`config.mk`:
```
export PLATFORM = ihp-sg13g2
export DESIGN_NAME = cdb_arbiter
export DESIGN_NICKNAME = d
export VERILOG_FILES = /design/src/rtl/cdb_arbiter.sv
export SDC_FILE = /design/constraint.sdc
export NUM_CORES = 1
export LEC_CHECK = 0
export CAP_MARGIN = 15
export CORE_MARGIN = 30
export CORE_UTILIZATION = 41
export CTS_BUF_LIST = sg13g2_buf_4
export DETAILED_ROUTE_END_ITERATION = 6
export DONT_BUFFER_PORTS = 1
export PLACE_DENSITY = 0.68
export SLEW_MARGIN = 20
export SYNTH_ARGS = -nofsm -noshare
export SYNTH_HDL_FRONTEND = slang
export SYNTH_SLANG_ARGS = --single-unit
```
`constraint.sdc`:
```
create_clock -name clock -period 1.4 [get_ports clock]
set_input_delay 0.21 -clock clock [delete_from_list [all_inputs] [get_ports clock]]
set_output_delay 0.21 -clock clock [all_outputs]
set_load 0.02 [all_outputs]
```
`src/rtl/cdb_arbiter.sv`:
```
// Round-robin common-data-bus arbiter: picks one completed functional-unit
// result per cycle and broadcasts its tag and data from registered outputs.
module cdb_arbiter #(
  parameter int N_REQ  = 3,
  parameter int DATA_W = 16,
  parameter int TAG_W  = 3
) (
  input  logic                    clock,
  input  logic                    resetn,
  input  logic [N_REQ-1:0]        req_valid,
  input  logic [N_REQ*TAG_W-1:0]  req_tag,
  input  logic [N_REQ*DATA_W-1:0] req_data,
  output logic [N_REQ-1:0]        grant,
  input  logic                    cdb_stall,
  output logic                    cdb_valid,
  output logic [TAG_W-1:0]        cdb_tag,
  output logic [DATA_W-1:0]       cdb_data,
  output logic [15:0]             bcast_count
);

  localparam int PTR_W = (N_REQ > 1) ? $clog2(N_REQ) : 1;
  localparam logic [PTR_W:0] N_REQ_W = (PTR_W + 1)'(N_REQ);

  logic [PTR_W-1:0]  ptr_q, ptr_d;
  logic [PTR_W-1:0]  win_s;
  logic [PTR_W:0]    scan_idx_s;
  logic [PTR_W:0]    ptr_inc_s;
  logic [N_REQ-1:0]  grant_s;
  logic              any_grant_s;
  logic [TAG_W-1:0]  win_tag_s;
  logic [DATA_W-1:0] win_data_s;

  logic              cdb_valid_q, cdb_valid_d;
  logic [TAG_W-1:0]  cdb_tag_q, cdb_tag_d;
  logic [DATA_W-1:0] cdb_data_q, cdb_data_d;
  logic [15:0]       bcast_count_q, bcast_count_d;

  // Scan from ptr upward (mod N_REQ) and grant the first valid unit; nothing while stalled or in reset.
  always_comb begin
    grant_s     = '0;
    win_s       = '0;
    any_grant_s = 1'b0;
    scan_idx_s  = '0;
    if (resetn && !cdb_stall) begin
      for (int k = 0; k < N_REQ; k++) begin
        scan_idx_s = {1'b0, ptr_q} + (PTR_W + 1)'(k);
        if (scan_idx_s >= N_REQ_W) begin
          scan_idx_s = scan_idx_s - N_REQ_W;
        end else begin
          scan_idx_s = scan_idx_s;
        end
        if (!any_grant_s && req_valid[scan_idx_s[PTR_W-1:0]]) begin
          grant_s[scan_idx_s[PTR_W-1:0]] = 1'b1;
          win_s       = scan_idx_s[PTR_W-1:0];
          any_grant_s = 1'b1;
        end else begin
          any_grant_s = any_grant_s;
        end
      end
    end else begin
      grant_s = '0;
    end
  end

  // One-hot AND-OR mux of the winner's tag and data.
  always_comb begin
    win_tag_s  = '0;
    win_data_s = '0;
    for (int i = 0; i < N_REQ; i++) begin
      win_tag_s  = win_tag_s  | ({TAG_W{grant_s[i]}}  & req_tag[i*TAG_W +: TAG_W]);
      win_data_s = win_data_s | ({DATA_W{grant_s[i]}} & req_data[i*DATA_W +: DATA_W]);
    end
  end

  // Next-state: stall freezes everything, a grant broadcasts and rotates ptr past the winner.
  always_comb begin
    cdb_valid_d   = cdb_valid_q;
    cdb_tag_d     = cdb_tag_q;
    cdb_data_d    = cdb_data_q;
    bcast_count_d = bcast_count_q;
    ptr_d         = ptr_q;
    ptr_inc_s     = {1'b0, win_s} + {{PTR_W{1'b0}}, 1'b1};
    if (cdb_stall) begin
      cdb_valid_d = cdb_valid_q;
    end else if (any_grant_s) begin
      cdb_valid_d   = 1'b1;
      cdb_tag_d     = win_tag_s;
      cdb_data_d    = win_data_s;
      bcast_count_d = bcast_count_q + 16'd1;
      if (ptr_inc_s >= N_REQ_W) begin
        ptr_d = '0;
      end else begin
        ptr_d = ptr_inc_s[PTR_W-1:0];
      end
    end else begin
      cdb_valid_d = 1'b0;
    end
  end

  // State registers.
  always_ff @(posedge clock or negedge resetn) begin
    if (!resetn) begin
      cdb_valid_q   <= 1'b0;
      cdb_tag_q     <= '0;
      cdb_data_q    <= '0;
      bcast_count_q <= 16'd0;
      ptr_q         <= '0;
    end else begin
      cdb_valid_q   <= cdb_valid_d;
      cdb_tag_q     <= cdb_tag_d;
      cdb_data_q    <= cdb_data_d;
      bcast_count_q <= bcast_count_d;
      ptr_q         <= ptr_d;
    end
  end

  assign grant       = grant_s;
  assign cdb_valid   = cdb_valid_q;
  assign cdb_tag     = cdb_tag_q;
  assign cdb_data    = cdb_data_q;
  assign bcast_count = bcast_count_q;

endmodule
```
Word level (Yosys, flattened, before mapping) --
Cells that the tools add are included.
Storage, ports and cells: bits in registers 38, bits of input ports 63, output and inout bits 39, logic and storage cells 81
Cells by class: reduce and logical (&&, ||, !) cells 10, bitwise operators 13, $lt $le $gt $ge 10, $add $sub $neg 7, multiplexer cells 36
Operators with widths (count):
- 16-bit AND | 3
- 16-bit bitwise OR | 2
- 2-bit two-way mux | 11
- 3-bit two-way mux | 6
- 16-bit by 1-bit adder with 16-bit output (second input constant) | 1
- 1-bit two-way mux | 13
- 3-bit bitwise OR | 4
- 3-bit AND | 3
- 3-bit by 2-bit greater-or-equal comparator with 1-bit output (second input constant) | 3
- 2-bit by 3-bit less-than comparator with 1-bit output (second input constant) | 3
- 2-bit by 1-bit adder with 3-bit output (second input constant) | 2
- 1-bit binary-select mux with 2-bit select | 3
- 1-bit demux with 2-bit select | 3
- 2-bit by 1-bit greater-or-equal comparator with 1-bit output (second input constant) | 3
- 1-bit logical AND | 6
- 2-bit subtractor (second input constant) | 3
- 2-bit by 2-bit adder with 3-bit output (second input constant) | 1
- 1-bit zero test | 3
- 2-bit greater-or-equal comparator (second input constant) | 1
- 2-bit AND reduction | 1
- 1-bit NOT | 1

Longest topological paths before layout --
Gate-level depths: netlist of run 1.
depth after elaboration 18, mapped depth 7, gate-level depth less buffers 5

Worst setup path before layout of run 1 --
Ideal clock, no wire load.
kind input-to-reg, start input resetn, end register bcast_count_q[15] (netlist: bcast_count[15]), data required time 1276 ps, path buffers 0, setup time 124 ps, cell stages on the path 5, path slack 229 ps, data arrival time 1046 ps, cell sequence nor2b_2 nand4_1 nor4_2 nand4_1 xnor2_1
On the way: cells in the longest elaborated chain, start to end 3
Ends and longest elaborated chain:
- start: declaration | line 9 | input logic resetn,
- 1-bit logical AND | line 44 | if (resetn && !cdb_stall) begin
- 1-bit two-way mux | line 44
- 2-bit AND reduction (no source line)
- end signal: assignment | line 112 | bcast_count_q <= bcast_count_d;
- end: declaration | line 36 | logic [15:0] bcast_count_q, bcast_count_d;
Every way passes these cells. A chain may end at the register's enable or synchronous reset.

Final worst setup path of run 1 --
start register ptr_q[0], end output grant[2]
On the way: cells in the longest elaborated chain, start to end 15, elaborated cells on any way between the ends 51, classes of those cells add/sub (5); order compare (9); mux (28); bitwise (2); reduce/logical (7)
Ends and longest elaborated chain:
- start: declaration | line 24 | logic [PTR_W-1:0] ptr_q, ptr_d;
- start signal: assignment | line 113 | ptr_q <= ptr_d;
- branches (longest 13 deep; another with 2-bit by 1-bit adder with 3-bit output)
- 3-bit two-way mux (*) | line 52 | if (!any_grant_s && req_valid[scan_idx_s[PTR_W-1:0]]) begin
- 3-bit two-way mux (*) | line 44
- end: declaration | line 13 | output logic [N_REQ-1:0] grant,
Every way passes the cells marked *. The select of a mux whose other input is x is not followed.

==> out/qor.yml, run 1 <==
outcome: "completed"
rsz0062_at_grt: "false"
synthesis.yosys.warnings: 1
synth_seq_cells: 38
finClkSkew_ns: 0.00594
setup_ws_ns: 0.113
cp.arrival_ns: 1.08
vdd_drop_max_mv: 5.80
cts_tree: "done"
post-place-ws_ns: 0.0674
fin_nets: 263
required_ns: 1.19
grtUsageTotal_pct: 5.49
netlist.area_leader.share_pct: 56.9
multiInputGateArea_um2: 1310
dr.pass1.iters: 4
core_um2: 7720
place.gp.congestion: 0.549
ys_seq_area_share_pct: 56.9
finalMaxSlewViolations: 0
grt-ovfl-total: 0
numClockSinks: 38
drv_fanout: 0
synthFlopType: "dfrbpq_1"
cts_buffers: 9
grt_pass1_vias: 1467
via_per_inst: 7.20
syn-mean-instance-area_um2: 18.8
timing.final.crit_share_pct: 91.9
yosysUniqueCellTypes: 22
p_per_area_nw_per_um2: 782
die_area_um2: 22300
insertion_delay_ns: 0.23
path_cells: "nor2b_1 -> o21ai_1 -> a21oi_1 -> and2_1"
crit_path_end_kind: "output port"
p_leak_nw: 272
cts_htree_levels: 3
cp_max_fo: 5
io_buffer_count: 0
drive_above_1_share_pct: 9.50
root_buffer: "buf_4"
grt_max_degree: 40
period_minus_slack_ns: 1.29
regArea_um2: 1860
fmax_mhz: 777
setup_tns_ns: 0
dp_hpwl_mm: 7.47
crit_buf_inv: 0
start_kind: "flip-flop"
antenna_left: 0
worst_r2r_path_depth: 7
synth.area.top_cells: "dfrbpq_1 57%, a22oi_1 6.6%, o21ai_1 5.8%"
ios: 102
critical-path-top-delay-family: "simple AND/OR/NAND/NOR gates"
dp_cells: 189
die_w_um: 149
antenna_found_initial: 0
synth_top_area_cell: "dfrbpq_1"
wl_per_cell_um: 44.4
wirelength_mm: 8.89
finalHoldViolCount: 0
fillers: 466
clk_pin_slew_ns: 0.04
num_antenna_cells: 0
stdcell_count: 200
cts_max_path_buffers: 2
die-height_um: 149
cp_num_cells: 4
num_rows: 23
setup_violations: 0
grt_first_pass_wirelength_mm: 12.5
netlist_instances: 174
slowest_stage: "and2_1"
drc: 0
tap_cells: 0
tightest_slew_ns: 0.286
synth_nets: 237
slew-limit-headroom_pct: 88.6
hp-class: "primary input to async pin"
path_class: "flip-flop to output port"
cpPeakStageDelay_ns: 0.22
synth_area_um2: 3270
initial_core_util_pct: 42.4
postCtsSetupBuffers: 0
max_cap_violations: 0
drt-initial-drc-count: 89
via_count: 1440
area_growth_pct: 9.54
## timing repair
item	in CTS	in global routing
hold buffers	0	0
endpoints found under the setup margin	0	1
resized for setup	0	1
hold endpoints to repair	0	0
## stage by stage
| stage | cell area, um^2 | total power [mW] | util (%) | hold slack [ns] |
|---|---|---|---|---|
| 6_report | 3580 | 2.80 | 46.4 | 0.0831 |
| 5_1_grt | 3580 | 2.92 | 46.4 | 0.0776 |
| 4_1_cts | 3580 | 2.83 | 46.4 | 0.0900 |
| 3_5_place_dp | 3440 | 2.35 | 44.6 | 0.328 |
| 3_3_place_gp | 3440 | 2.32 | 44.6 | 0.324 |
| 2_1_floorplan | 3270 | 2.17 | - | 0.302 |
## per-layer routing
| metal | vias to the layer above | routed length [um] | track usage [%] |
|---|---|---|---|
| Metal1 | 725 | - | - |
| Metal4 | 0 | 75 | 0 |
| Metal3 | 24 | 3600 | 7.81 |
| Metal2 | 691 | 5210 | 15.0 |
| Metal5 | - | 0 | 0 |
## worst paths after layout
kind,start,endpoint,slack (ns)
max,ptr_q[0]$_DFFE_PN0P_,grant[2],0.11
min in group clock,cdb_stall,cdb_valid$_DFFE_PN0N_,0.11
min reg2reg,ptr_q[0]$_DFFE_PN0P_,ptr_q[0]$_DFFE_PN0P_,0.35
max in group asynchronous,resetn,bcast_count[12]$_DFFE_PN0P_,1.28
max reg2reg,ptr_q[0]$_DFFE_PN0P_,cdb_data[5]$_DFFE_PN0P_,0.14
min,resetn,cdb_data[15]$_DFFE_PN0P_,0.08
## synth_stat cells (4+ instances only)
cell,instances
buf_1,10
nand2_1,16
xor2_1,4
inv_1,5
a221oi_1,10
and3_1,10
o21ai_1,21
and2_1,4
xnor2_1,12
dfrbpq_1,38
a22oi_1,20
nand3_1,6
## flip-flops by register name, indices dropped and copies added (netlist names)
| name | cells |
|---|---|
| bcast_count | 16 |
| cdb_data | 16 |
| cdb_tag | 3 |
| ptr_q | 2 |
| cdb_valid | 1 |
## cell usage in the layout (no fill, tap or decap), types with 6 or more instances in the layout
| cell | Yosys | layout |
|---|---|---|
| dfrbpq_1 | 38 | 38 |
| and3_1 | 10 | 9 |
| o21ai_1 | 21 | 21 |
| buf_4 | 0 | 10 |
| inv_1 | 5 | 7 |
| a221oi_1 | 10 | 10 |
| nand2_1 | 16 | 16 |
| a22oi_1 | 20 | 20 |
| nand3_1 | 6 | 6 |
| buf_1 | 10 | 18 |
| xnor2_1 | 12 | 12 |
## area by class of cell
cell class                 instances  share of cell area [%]
sequential                        38                    51.9
clock buffer                       9                    3.65
timing repair buffer              25                    6.78
multi-input combinational        121                    36.6
inverter                           5                   0.759
clock inverter                     2                   0.304
## kinds of logic (layout without fill, tap and decap cells)
family                    count (synthesis)  in the layout  share of synthesized area [%]
buffers and inverters                    15             41                           3.05
DFF                                      38             38                           56.9
AOI/OAI and AO/OA                        55             55                           18.2
and+or+nand+nor                          50             50                           14.7
xor gates and xnor gates                 16             16                           7.10
## power breakdown
group,internal [mW],total (mW),switching [mW]
registers,1.75,1.95,0.199
logic,0.148,0.370,0.222
clock network,0.240,0.485,0.245
No activity file was read; power rests on OpenSTA's default activity.
==> inputs of run 2 (changes only) <==
Settings changed: CORE_UTILIZATION 41 to 45, PLACE_DENSITY 0.68 to 0.72.
==> run 2 against run 1 <==
Net effect:
- sequential power hardly changed
- clock skew fell by 0.0015 ns
- sequential cell count unchanged
- core utilization rose by 3.7 points
- clock-buffer cell count did not move
- hold slack gained 0.0018 ns
- critical path type unchanged
==> out/qor.yml, run 2 (synthesis results as in run 1) <==
outcome: "completed"
grt_pass1_vias: 1439  # -1.9%
grt_first_pass_wirelength_mm: 12.4  # -0.70%
dp_hpwl_mm: 7.32  # -2.0%
crit_path_end_kind: "output port"
cp_max_fo: 8  # +3
cp_num_cells: 4  # unchanged
via_per_inst: 7.27  # +0.93%
die_w_um: 145  # -2.7%
antenna_found_initial: 0  # unchanged
place.gp.congestion: 0.638  # +16%
io_buffer_count: 0  # unchanged
setup_tns_ns: 0  # unchanged
num_antenna_cells: 0  # unchanged
worst_r2r_path_depth: 7  # unchanged
die_area_um2: 21100  # -5.4%
cp.arrival_ns: 1.12  # +0.04 ns
r2r_start: "ptr_q[0]$_DFFE_PN0P_"
p_sw_mw: 0.655  # -1.7%
die-height_um: 145  # -2.7%
numClockSinks: 38  # unchanged
period_minus_slack_ns: 1.33  # +0.0416 ns
fillers: 384  # -18%
cpPeakStageDelay_ns: 0.24  # +0.02 ns
via_count: 1417  # -1.6%
num_rows: 22  # -4.3%
regArea_um2: 1860  # unchanged
cp-startpoint: "ptr_q[0]$_DFFE_PN0P_"
path_cells: "nor2b_1 -> o21ai_1 -> and3_2 -> buf_2"
antenna_left: 0  # unchanged
seq_power_share_pct: 68.8  # -0.7 points
worstReg2RegEnd: "cdb_data[9]$_DFFE_PN0P_"
hp-class: "primary input to async pin"
tap_cells: 0  # unchanged
cts_htree_levels: 3  # unchanged
dp_cells: 182  # -3.7%
wl_metal3_mm: 4.11  # +14%
vdd_drop_max_mv: 21.1  # +260%
p_leak_nw: 241  # -11%
stdcell_count: 195  # -2.5%
finalHoldViolCount: 0  # unchanged
route.metal4.wl_um: 341  # +350%
combPwrFrac_pct: 13.9  # +0.7 points
internal_power_mw: 2.14  # +0.35%
initial_core_util_pct: 46.3  # +3.9 points
power_frac_clock_pct: 17.2  # about the same
grt-ovfl-total: 0  # unchanged
cts_buffers: 9  # unchanged
setup_violations: 0  # unchanged
finClkSkew_ns: 0.00443  # -0.00151 ns
wl_per_cell_um: 45.2  # +1.8%
multiInputGateArea_um2: 1320  # +0.42%
area_growth_pct: 8.15
slew-limit-headroom_pct: 89.3  # +0.68 points
drv_fanout: 0  # unchanged
cp-endpoint: "grant[1]"
crit_buf_inv: 1  # +1
tightest_slew_ns: 0.269  # -0.0171 ns
drive_above_1_share_pct: 10.3  # +0.76 points
ios: 102  # unchanged
drt-initial-drc-count: 86  # -3.4%
core_um2: 7070  # -8.5%
p_per_area_nw_per_um2: 791  # +1.2%
drc: 0  # unchanged
finalMaxSlewViolations: 0  # unchanged
final_common_cell: "dfrbpq_1"
insertion_delay_ns: 0.22  # about the same
clk_pin_slew_ns: 0.04  # about the same
grt_max_degree: 40  # unchanged
cts_tree: "done"
wirelength_mm: 8.82  # -0.77%
cts_max_path_buffers: 2  # unchanged
dr.pass1.iters: 5  # +1
path_class: "flip-flop to output port"
max_cap_violations: 0  # unchanged
switching_share_pct: 23.4  # -0.36 points
mostFrequentLayoutCells: "38 x dfrbpq_1, 21 x o21ai_1, 20 x a22oi_1"
timing.final.crit_share_pct: 94.9  # +3.0 points
root_buffer: "buf_4"
fin_nets: 258  # -1.9%
start_kind: "flip-flop"
rsz0062_at_grt: "false"
reg2reg_slack_ns: 0.18  # +0.04 ns
wl_metal2_mm: 4.37  # -16%
fmax_mhz: 753  # -3.1%
required_ns: 1.19  # about the same
slowest_stage: "and3_2"
hold_buffers: 0  # unchanged
critical-path-top-delay-family: "simple AND/OR/NAND/NOR gates"
grtUsageTotal_pct: 5.64  # +0.15 points
[run 2: cell types whose count changed in the layout (fill, tap and decap cells not counted)]
cell / change
a21oi_1: -1
a21oi_2: +1
buf_1: -5
buf_2: +1
buf_8: -1
[run 2: worst reg2reg max path: stages, from the launching register on]
cell	delay, ns
dfrbpq_1	0.22
nor2b_1	0.14
o21ai_1	0.10
a21oi_2	0.18
buf_8	0.14
buf_2	0.12
a22oi_1	0.11
o21ai_1	0.09
[run 2: power groups by stage]
stage	Combinational (mW)	Clock (mW)	Sequential (mW)
6_report	0.389	0.483	1.93
5_1_grt	0.434	0.549	1.95
4_1_cts	0.393	0.503	1.94
3_5_place_dp	0.392	0	1.95
3_3_place_gp	0.374	0	1.95
2_1_floorplan	0.206	0	1.96
[run 2: what timing repair did]
action,4_1_cts,5_1_grt
setup buffers,0,2
resized for setup,1,1
setup endpoints to repair,1,2
pin swaps,0,1
[run 2: cell type report]
cell class | count | share of cell area [%]
inverter | 5 | 0.769
clock inverter | 2 | 0.308
sequential | 38 | 52.6
timing repair buffer | 20 | 5.44
multi-input combinational | 121 | 37.2
clock buffer | 9 | 3.69
[run 2: how the worst min path moves through the flow]
stage / cells after the start / start / endpoint
2_1_floorplan: 2 / ptr_q[0]$_DFFE_PN0P_ / ptr_q[0]$_DFFE_PN0P_
3_3_place_gp: 2 / ptr_q[0]$_DFFE_PN0P_ / ptr_q[0]$_DFFE_PN0P_
3_5_place_dp: 0 / resetn / cdb_data[13]$_DFFE_PN0P_
4_1_cts: 0 / resetn / cdb_tag[0]$_DFFE_PN0P_
5_1_grt: 0 / resetn / cdb_data[13]$_DFFE_PN0P_
6_report: 0 / resetn / cdb_data[15]$_DFFE_PN0P_
[run 2: per-layer routing]
layer   share of wire, %  up-vias  track usage (%)
Metal1                 -      712                -
Metal2                50      664             13.1
Metal3                47       41             9.45
Metal4               3.9        0            0.442
Metal5                 0        -                0
[run 2: through the flow]
| step | cell area, um^2 | worst slack (ns) | utilization [%] | hold slack (ns) | power, mW |
|---|---|---|---|---|---|
| 2_1_floorplan | 3270 | 0.229 | - | 0.302 | 2.17 |
| 3_3_place_gp | 3380 | 0.156 | 47.8 | 0.320 | 2.32 |
| 3_5_place_dp | 3380 | 0.0804 | 47.8 | 0.334 | 2.34 |
| 4_1_cts | 3520 | 0.00773 | 49.9 | 0.0955 | 2.83 |
| 5_1_grt | 3540 | 0.00553 | 50.1 | 0.0795 | 2.93 |
| 6_report | 3540 | 0.0715 | 50.1 | 0.0849 | 2.80 |
==> inputs of run 3 (changes only) <==
--- a/config.mk
+++ b/config.mk
@@ -14,2 +14,4 @@
 export PLACE_DENSITY = 0.72
+export REMOVE_ABC_BUFFERS = 1
+export SETUP_SLACK_MARGIN = 0.2
 export SLEW_MARGIN = 20
==> constraint.sdc (replaced) <==
create_clock -name clock -period 1.4 [get_ports clock]
set_input_delay 0.07 -clock clock [delete_from_list [all_inputs] [get_ports clock]]
set_output_delay 0.07 -clock clock [all_outputs]
set_load 0.02 [all_outputs]
==> run 3 against run 2 <==
Net effect:
- the run now ends with fanout limit unresolved
- first-iteration DRC count up 45%
- via count rose by 8.0%
- global-route usage increased by 0.11 points
- largest cell class unchanged
- clock-buffer cell count unchanged
==> out/qor.yml, run 3 (synthesis results as in run 1) <==
area_growth_pct: 21.4
period_minus_slack_ns: 1.15  # -0.183 ns
cts_tree: "done"
failed_checks: "fanout limit"
p_per_area_nw_per_um2: 722  # -8.7%
combPwrFrac_pct: 15.2  # +1.3 points
max_cap_violations: 0  # unchanged
hp-class: "primary input to flip-flop"
initial_core_util_pct: 46.3  # unchanged
wl_metal3_mm: 4.54  # +11%
final_common_cell: "dfrbpq_1"
mostFrequentLayoutCells: "34 x dfrbpq_1, 26 x buf_1, 21 x o21ai_1"
via_per_inst: 6.77  # -6.8%
finClkSkew_ns: 0.00436  # -0.0000743 ns
tap_cells: 0  # unchanged
cp-startpoint: "ptr_q[0]$_DFFE_PN0P_"
cp.arrival_ns: 1.08  # -0.04 ns
reg2reg_slack_ns: 0.29  # +0.11 ns
worst_r2r_path_depth: 6  # -1
die_area_um2: 21100  # unchanged
outcome: "finished, violations left"
insertion_delay_ns: 0.22  # about the same
crit_buf_inv: 2  # +1
slowest_stage: "dfrbpq_1"
cts_htree_levels: 3  # unchanged
r2r_start: "ptr_q[0]$_DFFE_PN0P_"
drv_fanout: 1  # +1
num_antenna_cells: 0  # unchanged
clk_pin_slew_ns: 0.04  # about the same
cts_max_path_buffers: 2  # unchanged
fillers: 382  # -0.52%
route.metal4.wl_um: 150  # -56%
dr.pass1.iters: 4  # -1
drc: 0  # unchanged
slew-limit-headroom_pct: 90.7  # +1.4 points
tightest_slew_ns: 0.233  # -0.0362 ns
finalHoldViolCount: 0  # unchanged
num_rows: 22  # unchanged
ios: 102  # unchanged
stdcell_area_um2: 3970  # +12%
grtUsageTotal_pct: 5.75  # +0.11 points
path_cells: "nor2b_1 -> o21ai_1 -> and3_2 -> buf_2 -> buf_1"
cp_max_fo: 7  # -1
grt-ovfl-total: 0  # unchanged
setup_ws_ns: 0.255  # +0.183 ns
dp_cells: 188  # +3.3%
setup_violations: 0  # unchanged
io_buffer_count: 0  # unchanged
fmax_mhz: 873  # +16%
p_leak_nw: 217  # -9.8%
rsz0062_at_grt: "true"
fin_nets: 289  # +12%
required_ns: 1.33  # +0.14 ns
die_w_um: 145  # unchanged
vdd_drop_max_mv: 6.05  # -71%
cp_num_cells: 5  # +1
path_class: "flip-flop to output port"
critical-path-top-delay-family: "buffers and inverters"
cts_buffers: 9  # unchanged
grt_pass1_vias: 1489  # +3.5%
post-place-ws_ns: 0.0984  # +0.0180 ns
via_count: 1531  # +8.0%
dpl-instance-area_um2: 3420  # +1.2%
cp-endpoint: "grant[1]"
internal_power_mw: 2.19  # +2.0%
timing.final.crit_share_pct: 81.8  # -13 points
wirelength_mm: 9.25  # +4.9%
stdcell_count: 226  # +16%
switching_share_pct: 23.8  # +0.38 points
grt_first_pass_wirelength_mm: 12.7  # +2.7%
die-height_um: 145  # unchanged
crit_path_end_kind: "output port"
seq_power_share_pct: 68.1  # -0.7 points
worstReg2RegEnd: "cdb_tag[0]$_DFFE_PN0P_"
wl_metal2_mm: 4.56  # +4.4%
core_um2: 7070  # unchanged
regArea_um2: 1870  # +0.39%
start_kind: "flip-flop"
multiInputGateArea_um2: 1320  # +0.69%
root_buffer: "buf_4"
power_frac_clock_pct: 16.7  # -0.5 points
dp_hpwl_mm: 7.41  # +1.2%
numClockSinks: 38  # unchanged
drt-initial-drc-count: 125  # +45%
grt_max_degree: 40  # unchanged
antenna_found_initial: 0  # unchanged
setup_tns_ns: 0  # unchanged
finalPower_mw: 2.87  # +2.5%
p_sw_mw: 0.682  # +4.1%
wl_per_cell_um: 40.9  # -9.5%
finalMaxSlewViolations: 0  # unchanged
cpPeakStageDelay_ns: 0.21  # -0.03 ns
place.gp.congestion: 0.612  # -4.1%
antenna_left: 0  # unchanged
drive_above_1_share_pct: 11.9  # +1.7 points
## run 3: cell count changes in the layout (fill, tap and decap cells not counted)
cell	previous run	this run
a21oi_1	1	0
dlygate4sd3_1	0	17
dfrbpq_1	38	34
dfrbpq_2	0	4
buf_16	0	1
nor2b_1	2	1
nor2b_2	1	2
a21oi_2	1	2
buf_1	13	26
## run 3: what timing repair did
item,4_1_cts,5_1_grt
hold endpoints to repair,48,41
pin swaps,3,5
gates resized for setup,3,6
hold buffers,13,5
setup buffers,3,6
setup endpoints to repair,20,19
## run 3: worst min-delay path by stage
stage / from / to / depth (start not counted)
finish: req_data[39] / cdb_data[7]$_DFFE_PN0P_ / 2
global route: req_data[14] / cdb_data[14]$_DFFE_PN0P_ / 2
CTS: resetn / cdb_data[1]$_DFFE_PN0P_ / 0
detailed placement: resetn / cdb_data[1]$_DFFE_PN0P_ / 0
global placement: resetn / cdb_data[1]$_DFFE_PN0P_ / 0
floorplan: resetn / bcast_count[0]$_DFFE_PN0P_ / 0
## run 3: stage by stage
| stage | hold WS [ns] | utilization [%] |
|---|---|---|
| after floorplan | 0.167 | - |
| after global placement | 0.192 | 48.4 |
| after detailed placement | 0.198 | 48.4 |
| after CTS | -0.0438 | 53.8 |
| after global routing | 0.00168 | 56.2 |
| final | 0.0146 | 56.2 |
## run 3: cell type report
type                    instances  share of cell area (%)
repair buffers                 51                    15.3
multi-input cells             121                    33.3
clock inverters                 2                   0.274
inverters                       5                   0.685
clock buffers                   9                    3.29
flip-flops and latches         38                    47.1
## run 3: metal layers
layer	up-vias	track usage, %	part of all wire [%]
Metal4	0	0	1.6
Metal3	34	9.88	49
Metal2	720	13.5	49
Metal1	777	-	-
Metal5	-	0	0
## run 3: power groups by stage
stage | registers [mW] | logic [mW] | clock network, mW
floorplan | 1.96 | 0.197 | 0
global placement | 1.96 | 0.351 | 0
detailed placement | 1.97 | 0.371 | 0
CTS | 1.95 | 0.400 | 0.498
global route | 1.97 | 0.473 | 0.544
finish | 1.95 | 0.435 | 0.480
